### config.mk
export PLATFORM = ihp-sg13g2
export DESIGN_NAME = uart_rx
export DESIGN_NICKNAME = d
export VERILOG_FILES = /design/src/rtl/uart_rx.sv
export SDC_FILE = /design/constraint.sdc
export NUM_CORES = 1
export LEC_CHECK = 0
export BUFFER_PORTS_ARGS = -buffer_cell sg13g2_buf_4
export CORE_MARGIN = 18
export CORE_UTILIZATION = 51
export DETAILED_ROUTE_END_ITERATION = 8
export GPL_TIMING_DRIVEN = 0
export HOLD_SLACK_MARGIN = 0.05
export PLACE_DENSITY_LB_ADDON = 0.12
export SLEW_MARGIN = 5
export SYNTH_ARGS = -nofsm -noshare
export SYNTH_HDL_FRONTEND = slang
export SYNTH_SLANG_ARGS = --single-unit
### constraint.sdc
create_clock -name clk_baud -period 1 [get_ports clk_baud]
set_clock_uncertainty 0.05 [all_clocks]
set_input_delay 0.15 -clock clk_baud [delete_from_list [all_inputs] [get_ports clk_baud]]
set_output_delay 0.15 -clock clk_baud [all_outputs]
set_load 0.01 [all_outputs]
### src/rtl/uart_rx.sv
// -----------------------------------------------------------------------------
// uart_rx -- UART receiver for 8N1 frames (8E1 when UART_RX_PARITY_EN is defined)
//
// Oversamples the serial line on clk_baud (OVERSAMPLE ticks per bit), finds the
// start edge, samples each bit at its centre and presents the byte on bus_out
// with a one-cycle data_valid strobe.
//
// Parameters:
//   OVERSAMPLE  clk_baud ticks per serial bit; must be even and >= 4.
//
// Ports:
//   clk_baud    in   sampling clock, OVERSAMPLE x bit rate
//   rst         in   asynchronous reset, active low
//   rx_in       in   serial line, idle high, LSB first
//   bus_out     out  [7:0] last correctly framed byte, held until the next one
//   data_valid  out  one-cycle pulse when bus_out has just been updated
//   frame_err   out  one-cycle pulse when the stop bit is sampled low
//   parity_err  out  one-cycle pulse on even-parity mismatch (0 without parity)
//
// Build option:
//   UART_RX_PARITY_EN  when defined, a parity bit (even) follows the data bits.
// -----------------------------------------------------------------------------
module uart_rx #(
  parameter int OVERSAMPLE = 16
) (
  input  logic       clk_baud,
  input  logic       rst,
  input  logic       rx_in,
  output logic [7:0] bus_out,
  output logic       data_valid,
  output logic       frame_err,
  output logic       parity_err
);

  localparam int CNT_W = $clog2(OVERSAMPLE);
  localparam logic [CNT_W-1:0] CNT_HALF = CNT_W'(OVERSAMPLE / 2 - 1);
  localparam logic [CNT_W-1:0] CNT_FULL = CNT_W'(OVERSAMPLE - 1);
  localparam logic [CNT_W-1:0] CNT_ONE  = CNT_W'(1);

  typedef enum logic [2:0] {
    S_IDLE   = 3'd0,
    S_START  = 3'd1,
    S_DATA   = 3'd2,
    S_PARITY = 3'd3,
    S_STOP   = 3'd4
  } state_e;

`ifdef UART_RX_PARITY_EN
  // Even parity: the parity bit equals the XOR of the data bits.
  function automatic logic even_parity(input logic [7:0] data);
    even_parity = ^data;
  endfunction
`endif

  logic             sync1_q;
  logic             rxs_q;       // synchronized line (rxs)
  logic             rxs_prev_q;  // rxs one cycle earlier, for 1->0 detection
  state_e           state_q;
  logic [CNT_W-1:0] cnt_q;
  logic [2:0]       idx_q;
  logic [7:0]       shift_q;
  logic [7:0]       bus_q;
  logic             dv_q;
  logic             fe_q;
`ifdef UART_RX_PARITY_EN
  logic             par_pend_q;  // parity mismatch seen, reported at stop bit
  logic             pe_q;
`endif

  // Two-flop synchronizer plus a delayed copy used for start-edge detection.
  always_ff @(posedge clk_baud or negedge rst) begin
    if (!rst) begin
      sync1_q    <= 1'b1;
      rxs_q      <= 1'b1;
      rxs_prev_q <= 1'b1;
    end else begin
      sync1_q    <= rx_in;
      rxs_q      <= sync1_q;
      rxs_prev_q <= rxs_q;
    end
  end

  // Receive state machine with registered byte and status pulses.
  always_ff @(posedge clk_baud or negedge rst) begin
    if (!rst) begin
      state_q    <= S_IDLE;
      cnt_q      <= '0;
      idx_q      <= 3'd0;
      shift_q    <= 8'h00;
      bus_q      <= 8'h00;
      dv_q       <= 1'b0;
      fe_q       <= 1'b0;
`ifdef UART_RX_PARITY_EN
      par_pend_q <= 1'b0;
      pe_q       <= 1'b0;
`endif
    end else begin
      dv_q <= 1'b0;
      fe_q <= 1'b0;
`ifdef UART_RX_PARITY_EN
      pe_q <= 1'b0;
`endif
      case (state_q)
        S_IDLE: begin
          cnt_q <= '0;
          // Edge-triggered so a line held low (break) never re-arms.
          if (rxs_prev_q && !rxs_q) begin
            state_q <= S_START;
          end else begin
            state_q <= S_IDLE;
          end
        end

        S_START: begin
          if (cnt_q == CNT_HALF) begin
            cnt_q <= '0;
            idx_q <= 3'd0;
`ifdef UART_RX_PARITY_EN
            par_pend_q <= 1'b0;
`endif
            // A line back high at mid start bit was only a glitch.
            if (rxs_q) begin
              state_q <= S_IDLE;
            end else begin
              state_q <= S_DATA;
            end
          end else begin
            cnt_q <= cnt_q + CNT_ONE;
          end
        end

        S_DATA: begin
          if (cnt_q == CNT_FULL) begin
            cnt_q   <= '0;
            shift_q <= {rxs_q, shift_q[7:1]};  // LSB arrives first
            idx_q   <= idx_q + 3'd1;
            if (idx_q == 3'd7) begin
`ifdef UART_RX_PARITY_EN
              state_q <= S_PARITY;
`else
              state_q <= S_STOP;
`endif
            end else begin
              state_q <= S_DATA;
            end
          end else begin
            cnt_q <= cnt_q + CNT_ONE;
          end
        end

`ifdef UART_RX_PARITY_EN
        S_PARITY: begin
          if (cnt_q == CNT_FULL) begin
            cnt_q      <= '0;
            par_pend_q <= rxs_q ^ even_parity(shift_q);
            state_q    <= S_STOP;
          end else begin
            cnt_q <= cnt_q + CNT_ONE;
          end
        end
`endif

        S_STOP: begin
          if (cnt_q == CNT_FULL) begin
            cnt_q <= '0;
            // Back to IDLE at mid stop bit so a start edge in its second
            // half is already seen.
            state_q <= S_IDLE;
            if (rxs_q) begin
`ifdef UART_RX_PARITY_EN
              if (par_pend_q) begin
                pe_q <= 1'b1;
              end else begin
                bus_q <= shift_q;
                dv_q  <= 1'b1;
              end
`else
              bus_q <= shift_q;
              dv_q  <= 1'b1;
`endif
            end else begin
              fe_q <= 1'b1;
            end
          end else begin
            cnt_q <= cnt_q + CNT_ONE;
          end
        end

        default: begin
          state_q <= S_IDLE;
          cnt_q   <= '0;
        end
      endcase
    end
  end

  assign bus_out    = bus_q;
  assign data_valid = dv_q;
  assign frame_err  = fe_q;
`ifdef UART_RX_PARITY_EN
  assign parity_err = pe_q;
`else
  assign parity_err = 1'b0;
`endif

endmodule
==> run metrics, run 1 <==
Iter 0 DRT Violations=95; mean number of vias per cell=between 5 and 6; total power=2.74 mW; Synth area leaders=dfrbpq_1 63%, mux2_1 12%, nor2_1 3.0%, nand2b_1 1.9%, nand2_1 1.8%; DRT Pass-1 Iters=4; Inserted Diodes=0; die area=10,900 µm²; Int Pwr=approximately 2.2 mW; first-pass GRT wire length=6370 µm; Starting Density=a little over half; Worst setup SP type=flip-flop; Routability Congestion=about 0.48; status=finished, violations left; htree depth=3; Routed WL=between 3000 and 4000 µm; post-synth top area share=a little over three fifths; max_slew headroom=between 90% and 100%; Synth Cell Area=roughly 2400 µm²; critical path type=reg -> reg; Remaining DRCs=0; final setup violation count=18; Finished Layout Cells=about 170; most common cell in the netlist=dfrbpq_1; sw power=just under 500 µW; CORE AREA=around 4400 µm²; Cell variety after synth=25; share of post-route cells with drive strength above 1=around 30%; warning count from the yosys run=1; top cells by count, synth=31 x dfrbpq_1, 16 x mux2_1, 10 x nor2_1; antenna violations before repair=0; path depth of the worst reg2reg path=6; Root Buffer=buf_2; Sw Ratio=between 15 and 20%; CP required=1070 ps; DIE HEIGHT=105 µm; io pins=14; maximum VDD drop=~9 mV; Die Wd=105 µm; worst slew pin tran=about 230 ps; CTS tree=built; Synth area leader=dfrbpq_1; Worst Hold Class=reg -> reg; setup ws final=-87.7 ps; final hold violation count=0; maximum clock insertion buffer count=2; final critical-path required period=~1100 ps; Reg clk slew, reported paths=about 50 ps; Clock Power Share=18.9%; crit path max fanout=8; Final nets=166; Total GRT Usage=5.53%; placed insts=130; RSZ-0062 raised after global routing=true; # rows=17; total grt overflow=0; worst-skew pair later-pin latency=240 ps; Crit. End Element=flip-flop; leakage power=about 110 nW; Post-DP HPWL=~2400 µm; drt wl/cell=23.0 µm; PortBufs=12; vias in the first global route=about 990; placed cell areas=roughly 2600 µm²; Slew Limit Fails=0; sequential power share=approximately two thirds; Hold Crit Depth=0; register area share after synthesis=63.2%; #FFs+latches synth=31; Net Count, Synth=113; Most used DFF post-synth=dfrbpq_1; DRT antenna net count=0; Syn Inst Count=110; final period utilization=109%; Num CTS Buffers=9; pwr dens=around 880 nW/µm²; vias post-DR=between 900 and 1,000; DP Worst Slack=-413 ps; largest net degree at the start of global routing=9; max_cap viols=0; max-fanout violation count=0; failing checks=negative setup slack; TritonCTS Sinks=31; finished layout cell area=roughly 3100 µm²; synth-to-layout area growth=29.8%; syn_area_per_cell=between 20 and 25 µm²; TAP cells=0; WP data arrival=about 1200 ps; combinational share of power=14.4%; FMAX=~900 MHz
-- timing repair --
item                                   in CTS  in global routing
hold buffers                                1                  0
pin swaps                                   9                 12
setup endpoints to repair                  22                 27
endpoints found under the hold margin       1                  0
setup buffers                              16                  9
gates resized for setup                    20                 11
-- path summary, 6_finish.rpt --
path	start	end	slack [ps]
worst max-delay path	cnt_q[0]	bus_out[6]	-90
worst min-delay path	sync1_q	rxs_q	150
worst min register to register	sync1_q	rxs_q	150
max in group asynchronous	rst	shift_q[0]	410
min in group asynchronous	rst	shift_q[6]	200
worst max register to register	cnt_q[0]	bus_out[6]	-90
-- cell type report --
| class | instances | area (µm²) |
|---|---|---|
| Clock inverter | 1 | 5.44 |
| Inverter | 7 | 38.1 |
| Timing Repair Buffer | 44 | 570 |
| Clock buffer | 14 | 118 |
| Sequential cell | 31 | 1530 |
| Multi-Input combinational cell | 67 | 818 |
| Tie cell | 1 | 7.26 |
| Fill cell | 173 | 1260 |
| Buffer | 2 | 30.8 |
-- layer usage --
metal	routed length, µm	vias up	GRT usage (%)
Metal4	189	0	0.269
Metal1	-	505	-
Metal5	0	-	0
Metal3	1510	34	7.64
Metal2	2140	405	15.2
-- state kept, by name, indices dropped and copies added (netlist names), 3 cells and up --
register and cells:
cnt_q 4, idx_q 3, bus_out 8, shift_q 8, state_q 3
-- power by group through the flow --
stage | Sequential (mW) | Combinational (mW) | Clock [mW]
after floorplan | 1.84 | 0.165 | 0
final | 1.83 | 0.395 | 0.517
after CTS | 1.83 | 0.296 | 0.523
after detailed placement | 1.85 | 0.224 | 0
after global placement | 1.85 | 0.203 | 0
after global routing | 1.83 | 0.430 | 0.587
-- worst max-delay path, cell delays in order (launching register included) --
cell	delay (ps)
dfrbpq_2	190
nand4_1	120
buf_4	110
nor3_2	100
and2_2	160
buf_16	90
mux2_1	150
-- stage by stage --
step	util (%)	hold slack, ps	TNS, ps
finish	71.2	151	-847
global route	71.2	159	-1840
CTS	68.7	151	-1020
detailed placement	60.4	136	-6340
global placement	59.1	135	-2410
floorplan	-	134	-474
-- layout by cell type (no fill, tap or decap), drive strengths merged --
cell type / n
tielo: 1
a22oi: 3
o21ai: 3
nand4: 2
nand3: 2
nor2b: 3
dfrbpq: 31
buf: 59
nor2: 10
mux2: 17
nand2b: 5
nor3: 5
a21o: 1
or2: 1
a21oi: 2
xnor2: 1
dlygate4sd3: 1
inv: 8
nand2: 6
and2: 3
a221oi: 1
xor2: 2
-- cell families after synthesis --
| family | after synthesis | share of synthesized area (%) |
|---|---|---|
| buffers and inverters | 11 | 3.78 |
| flip-flops | 31 | 63.2 |
| other | 1 | 0.302 |
| AND/OR/NAND/NOR | 37 | 13.6 |
| AO/OA/AOI/OAI | 10 | 4.38 |
| multiplexers | 17 | 12.9 |
| XOR/XNOR | 3 | 1.81 |
(Power assumes the default switching activity.)
==> run 2: changes to the inputs <==
--- a/config.mk
+++ b/config.mk
@@ -7,7 +7,7 @@
 export LEC_CHECK = 0
 export BUFFER_PORTS_ARGS = -buffer_cell sg13g2_buf_4
 export CORE_MARGIN = 18
-export CORE_UTILIZATION = 51
+export CORE_UTILIZATION = 36
 export DETAILED_ROUTE_END_ITERATION = 8
 export GPL_TIMING_DRIVEN = 0
 export HOLD_SLACK_MARGIN = 0.05
==> constraint.sdc (replaced) <==
create_clock -name clk_baud -period 1.4 [get_ports clk_baud]
set_clock_uncertainty 0.05 [all_clocks]
set_input_delay 0.21 -clock clk_baud [delete_from_list [all_inputs] [get_ports clk_baud]]
set_output_delay 0.21 -clock clk_baud [all_outputs]
set_load 0.01 [all_outputs]
==> run metrics, run 2 (synthesized netlist as in run 1, its figures left out) <==
WP data arrival=1320 ps (+170 ps); CP required=1450 ps (+380 ps); synth-to-layout area growth=17.0%; commonest non-fill, non-tap cells in the layout=31 x dfrbpq_1, 23 x buf_4, 16 x mux2_1, 10 x buf_1, 10 x nor2_1; largest net degree at the start of global routing=9 (unchanged); Worst Hold Class=reg -> reg; maximum clock insertion buffer count=2 (unchanged); final setup violation count=0 (-18); antenna violations before repair=0 (unchanged); Post-DP HPWL=2440 µm (about the same); Int Pwr=1.59 mW (-29%); Slew Limit Fails=0 (unchanged); Sw Ratio=16.7% (-1.4 points); setup ws final=131 ps (+219 ps); Iter 0 DRT Violations=34 (-64%); combinational share of power=8.3% (-6.1 points); Critical Path, Cell by Cell=nand4_1 > buf_4 > nor3_2 > and2_1 > buf_8 > buf_2 > mux2_1; Routability Congestion=0.461 (-3.5%); hold_sp=sync1_q; Total GRT Usage=3.87% (-1.7 points); leakage power=245 nW (+130%); RSZ-0062 raised after global routing=false; vias in the first global route=909 (-8.4%); Crit. End Element=flip-flop; max-fanout violation count=0 (unchanged); share of post-route cells with drive strength above 1=20.3% (-9.7 points); maximum VDD drop=2.66 mV (-71%); sequential power share=68.6% (+1.9 points); htree depth=3 (unchanged); DRT antenna net count=0 (unchanged); Reg clk slew, reported paths=40 ps (about the same); hold_ws=146 ps (-4.24 ps); PortBufs=12 (unchanged); final period utilization=90.6% (-18 points); Worst setup SP type=flip-flop; Remaining DRCs=0 (unchanged); critical path's top delay family=simple AND/OR/NAND/NOR gates; commonest non-fill, non-tap cell in the layout=dfrbpq_1; total grt overflow=0 (unchanged); io pins=14 (unchanged); Setup crit start=cnt_q[0]; CP bufs+invs=3 (+1); DIE HEIGHT=118 µm (+12%); Fill cells=370 (+110%); Final nets=147 (-11%); CTS tree=built; Crit-path slowest cell=dfrbpq_1; DP Worst Slack=-67.4 ps (+346 ps); drt wl/cell=22.9 µm (-0.31%); # rows=21 (+4); worst r2r src=cnt_q[0]; critical path type=reg -> reg; die area=13,900 µm² (+27%); first-pass GRT wire length=5570 µm (-13%); final critical-path required period=1270 ps (+181 ps); Clock Power Share=23.1% (+4.2 points); CORE AREA=6440 µm² (+47%); Starting Density=37.3% (-18 points); Final Util=43.6% (-28 points); Total Negative Setup Slacks=0 ps (+847 ps); TritonCTS Sinks=31 (unchanged); status=completed; Num CTS Buffers=9 (unchanged); DRT Pass-1 Iters=4 (unchanged); mean number of vias per cell=5.83 (+3.2%); FMAX=788 MHz (-14%); Root Buffer=buf_4; vias post-DR=834 (-12%); max_cap viols=0 (unchanged); Die Wd=118 µm (+12%); max_slew headroom=90.6% (about the same); Routed WL=3280 µm (-15%); worst-skew pair later-pin latency=220 ps (-20 ps); crit-path max cell delay=230 ps (+40 ps); pwr dens=678 nW/µm² (-23%); Inserted Diodes=0 (unchanged); TAP cells=0 (unchanged); crit path max fanout=8 (unchanged); final hold violation count=0 (unchanged); worst slew pin tran=236 ps (+2.27 ps); sw power=318 µW (-36%)
-- run 2: changes by cell type in the layout (fill, tap and decap cells not counted), sizes merged --
cell  change
buf      -24
-- run 2: worst reg2reg max path, delay by kind of cell, from the launching register on --
family | cells | stage delay, ps
AND/OR/NAND/NOR | 3 | 370
buffers and inverters | 3 | 320
multiplexers | 1 | 180
flip-flops | 1 | 230
-- run 2: cell type report --
| cell class | count | area, µm² | share of cell area, % |
|---|---|---|---|
| buffer | 4 | 52.6 | 1.87 |
| clock buffer | 9 | 131 | 4.65 |
| clock inverter | 1 | 5.44 | 0.194 |
| inverter | 7 | 38.1 | 1.36 |
| multi-input combinational | 67 | 786 | 28.0 |
| sequential | 31 | 1520 | 54.0 |
| tie | 1 | 7.26 | 0.258 |
| timing repair buffer | 23 | 272 | 9.68 |
-- run 2: timing repair --
item                       4_1_cts  5_1_grt
setup buffers                    2        0
setup endpoints to repair        8        8
resized for setup                0        1
hold buffers                     0        1
pin swaps                        1        0
hold endpoints to repair         0        1
-- run 2: power groups by stage --
stage / sequential (mW) / combinational (mW) / clock, mW
6_report: 1.31 / 0.159 / 0.440
5_1_grt: 1.31 / 0.177 / 0.494
4_1_cts: 1.31 / 0.158 / 0.455
3_5_place_dp: 1.32 / 0.157 / 0
3_3_place_gp: 1.32 / 0.148 / 0
2_1_floorplan: 1.31 / 0.118 / 0
-- run 2: per-stage QoR --
| step | cell area [µm²] | power, mW | std cells |
|---|---|---|---|
| detailed placement | 2630 | 1.48 | 130 |
| floorplan | 2400 | 1.43 | 110 |
| finish | 2810 | 1.91 | 143 |
| CTS | 2790 | 1.92 | 142 |
| global placement | 2580 | 1.47 | 122 |
| global route | 2810 | 1.98 | 143 |
-- run 2: worst paths after layout --
check,cells after the start,slack [ps],endpoint
min in group asynchronous,2,300,shift_q[2]
max in group asynchronous,4,430,bus_out[3]
worst max-delay path,7,130,bus_out[1]
worst min-delay path,0,150,rxs_q
worst min register to register,0,150,rxs_q
worst max register to register,7,130,bus_out[1]
-- run 2: metal layers --
layer   wire, µm  up-vias  track usage [%]
Metal2      1730      354             9.51
Metal1         -      467                -
Metal4        39        0                0
Metal3      1510       13             6.35
Metal5         0        -                0
==> run 3: changes to the inputs <==
--- a/config.mk
+++ b/config.mk
@@ -8,6 +8,7 @@
 export BUFFER_PORTS_ARGS = -buffer_cell sg13g2_buf_4
 export CORE_MARGIN = 18
 export CORE_UTILIZATION = 36
+export CTS_BUF_LIST = sg13g2_buf_8
 export DETAILED_ROUTE_END_ITERATION = 8
 export GPL_TIMING_DRIVEN = 0
 export HOLD_SLACK_MARGIN = 0.05
==> run metrics, run 3 (synthesized netlist as in run 1, its figures left out) <==
hold_sp=rx_in; total power=2.18 mW (+15%); finished layout cell area=2880 µm² (+2.3%); Reg clk slew, reported paths=20 ps (-20 ps); Root Buffer=buf_8; Post-DP HPWL=2440 µm (unchanged); Hold Path End=sync1_q; Total Negative Setup Slacks=0 ps (unchanged); Routability Congestion=0.461 (unchanged); Total GRT Usage=3.88% (+0.015 points); DIE HEIGHT=118 µm (unchanged); DRT Pass-1 Iters=2 (-2); Inserted Diodes=0 (unchanged); PortBufs=12 (unchanged); synth-to-layout area growth=19.7%; TritonCTS Sinks=31 (unchanged); final hold violation count=0 (unchanged); worst r2r src=cnt_q[3]; crit path max fanout=8 (unchanged); RSZ-0062 raised after global routing=false; CTS tree=built; Final Util=44.7% (+1.0 points); maximum VDD drop=4.35 mV (+63%); Sw Ratio=16.4% (-0.26 points); # rows=21 (unchanged); DRT antenna net count=0 (unchanged); Starting Density=37.3% (unchanged); first-pass GRT wire length=5620 µm (+0.92%); TAP cells=0 (unchanged); sw power=358 µW (+13%); Hold-fix buffers, CTS=0 (unchanged); worst-skew pair later-pin latency=160 ps (-60 ps); share of post-route cells with drive strength above 1=20.4% (+0.14 points); Reg-to-Reg End=bus_out[1]; Iter 0 DRT Violations=49 (+44%); Worst Hold Class=in -> reg; final period utilization=90.6% (about the same); leakage power=243 nW (-0.96%); critical path type=reg -> reg; placed insts=130 (unchanged); drt wl/cell=23.5 µm (+2.4%); vias post-DR=826 (-0.96%); sequential power share=60.0% (-8.6 points); status=completed; CP required=1400 ps (-50 ps); R2R Setup Slk=130 ps (about the same); htree depth=3 (unchanged); maximum clock insertion buffer count=2 (unchanged); FMAX=788 MHz (about the same); die area=13,900 µm² (unchanged); vias in the first global route=920 (+1.2%); antenna violations before repair=0 (unchanged); max_cap viols=0 (unchanged); max-fanout violation count=0 (unchanged); Num CTS Buffers=9 (unchanged); WP data arrival=1260 ps (-60 ps); final setup violation count=0 (unchanged); largest net degree at the start of global routing=9 (unchanged); path depth of the worst reg2reg path=7 (unchanged); max_slew headroom=90.3% (-0.33 points); final critical-path required period=1270 ps (+0.228 ps); Routed WL=3330 µm (+1.7%); Die Wd=118 µm (unchanged); CORE AREA=6440 µm² (unchanged); Worst setup SP type=flip-flop; mean number of vias per cell=5.82 (-0.26%); io pins=14 (unchanged); Slew Limit Fails=0 (unchanged); commonest non-fill, non-tap cells in the layout=31 x dfrbpq_1, 16 x mux2_1, 14 x buf_4; worst slew pin tran=244 ps (+8.18 ps); Crit. End Element=flip-flop; Clock Power Share=32.8% (+9.7 points); total grt overflow=0 (unchanged); Hold Crit Depth=2 (+2); pwr dens=759 nW/µm² (+12%); commonest non-fill, non-tap cell in the layout=dfrbpq_1; Finished Layout Cells=142 (-0.70%); Remaining DRCs=0 (unchanged); Final nets=146 (-0.68%); combinational share of power=7.2% (-1.1 points); placed cell areas=2630 µm² (unchanged); Int Pwr=1.83 mW (+15%)
==> run 3: changes by cell type in the layout (fill, tap and decap cells not counted), sizes merged <==
cell and change:
dlygate4sd3 -1
==> run 3: how the worst max path moves through the flow <==
stage | start | endpoint | slack [ps] | cells after the start
2_1_floorplan | cnt_q[3] | bus_out[0] | 310 | 5
3_3_place_gp | cnt_q[3] | bus_out[0] | 160 | 5
3_5_place_dp | cnt_q[3] | bus_out[1] | -70 | 6
4_1_cts | cnt_q[0] | bus_out[1] | 40 | 7
5_1_grt | cnt_q[3] | shift_q[1] | 30 | 6
6_report | cnt_q[3] | bus_out[1] | 130 | 7
==> run 3: repair_timing <==
item,in CTS,in global routing
setup buffers,2,0
resized for setup,0,1
pin swaps,1,0
setup endpoints to repair,8,8
cloned,0,0
==> run 3: through the flow <==
| stage | setup slack, ps | hold slack (ps) |
|---|---|---|
| 5_1_grt | 33.8 | 106 |
| 2_1_floorplan | 308 | 134 |
| 6_report | 131 | 114 |
| 3_5_place_dp | -67.4 | 138 |
| 4_1_cts | 35.5 | 107 |
| 3_3_place_gp | 158 | 134 |
==> run 3: layer usage <==
layer	track usage (%)	wire (µm)	vias up	share of wire [%]
Metal1	-	-	461	-
Metal2	9.37	1780	359	53
Metal3	6.50	1530	6	46
Metal4	0	18	0	0.54
Metal5	0	0	-	0
==> run 3: power groups by stage <==
stage	clock network [mW]	logic (mW)	registers [mW]
2_1_floorplan	0	0.118	1.31
3_3_place_gp	0	0.148	1.32
3_5_place_dp	0	0.157	1.32
4_1_cts	0.732	0.158	1.31
5_1_grt	0.769	0.175	1.32
6_report	0.716	0.157	1.31
==> run 3: critical path, cell delays in order, from the launching register on <==
cell      delay [ps]
dfrbpq_1         240
nand4_1          120
buf_4            110
nor3_2           100
and2_1           130
buf_8             70
buf_2            140
mux2_1           180
==> run 3: cell type report <==
type | count | area (µm²)
inverter | 7 | 38.1
sequential | 31 | 1520
clock inverter | 1 | 5.44
clock buffer | 9 | 212
tie | 1 | 7.26
fill | 370 | 3560
buffer | 4 | 52.6
multi-input combinational | 67 | 786
timing repair buffer | 22 | 256
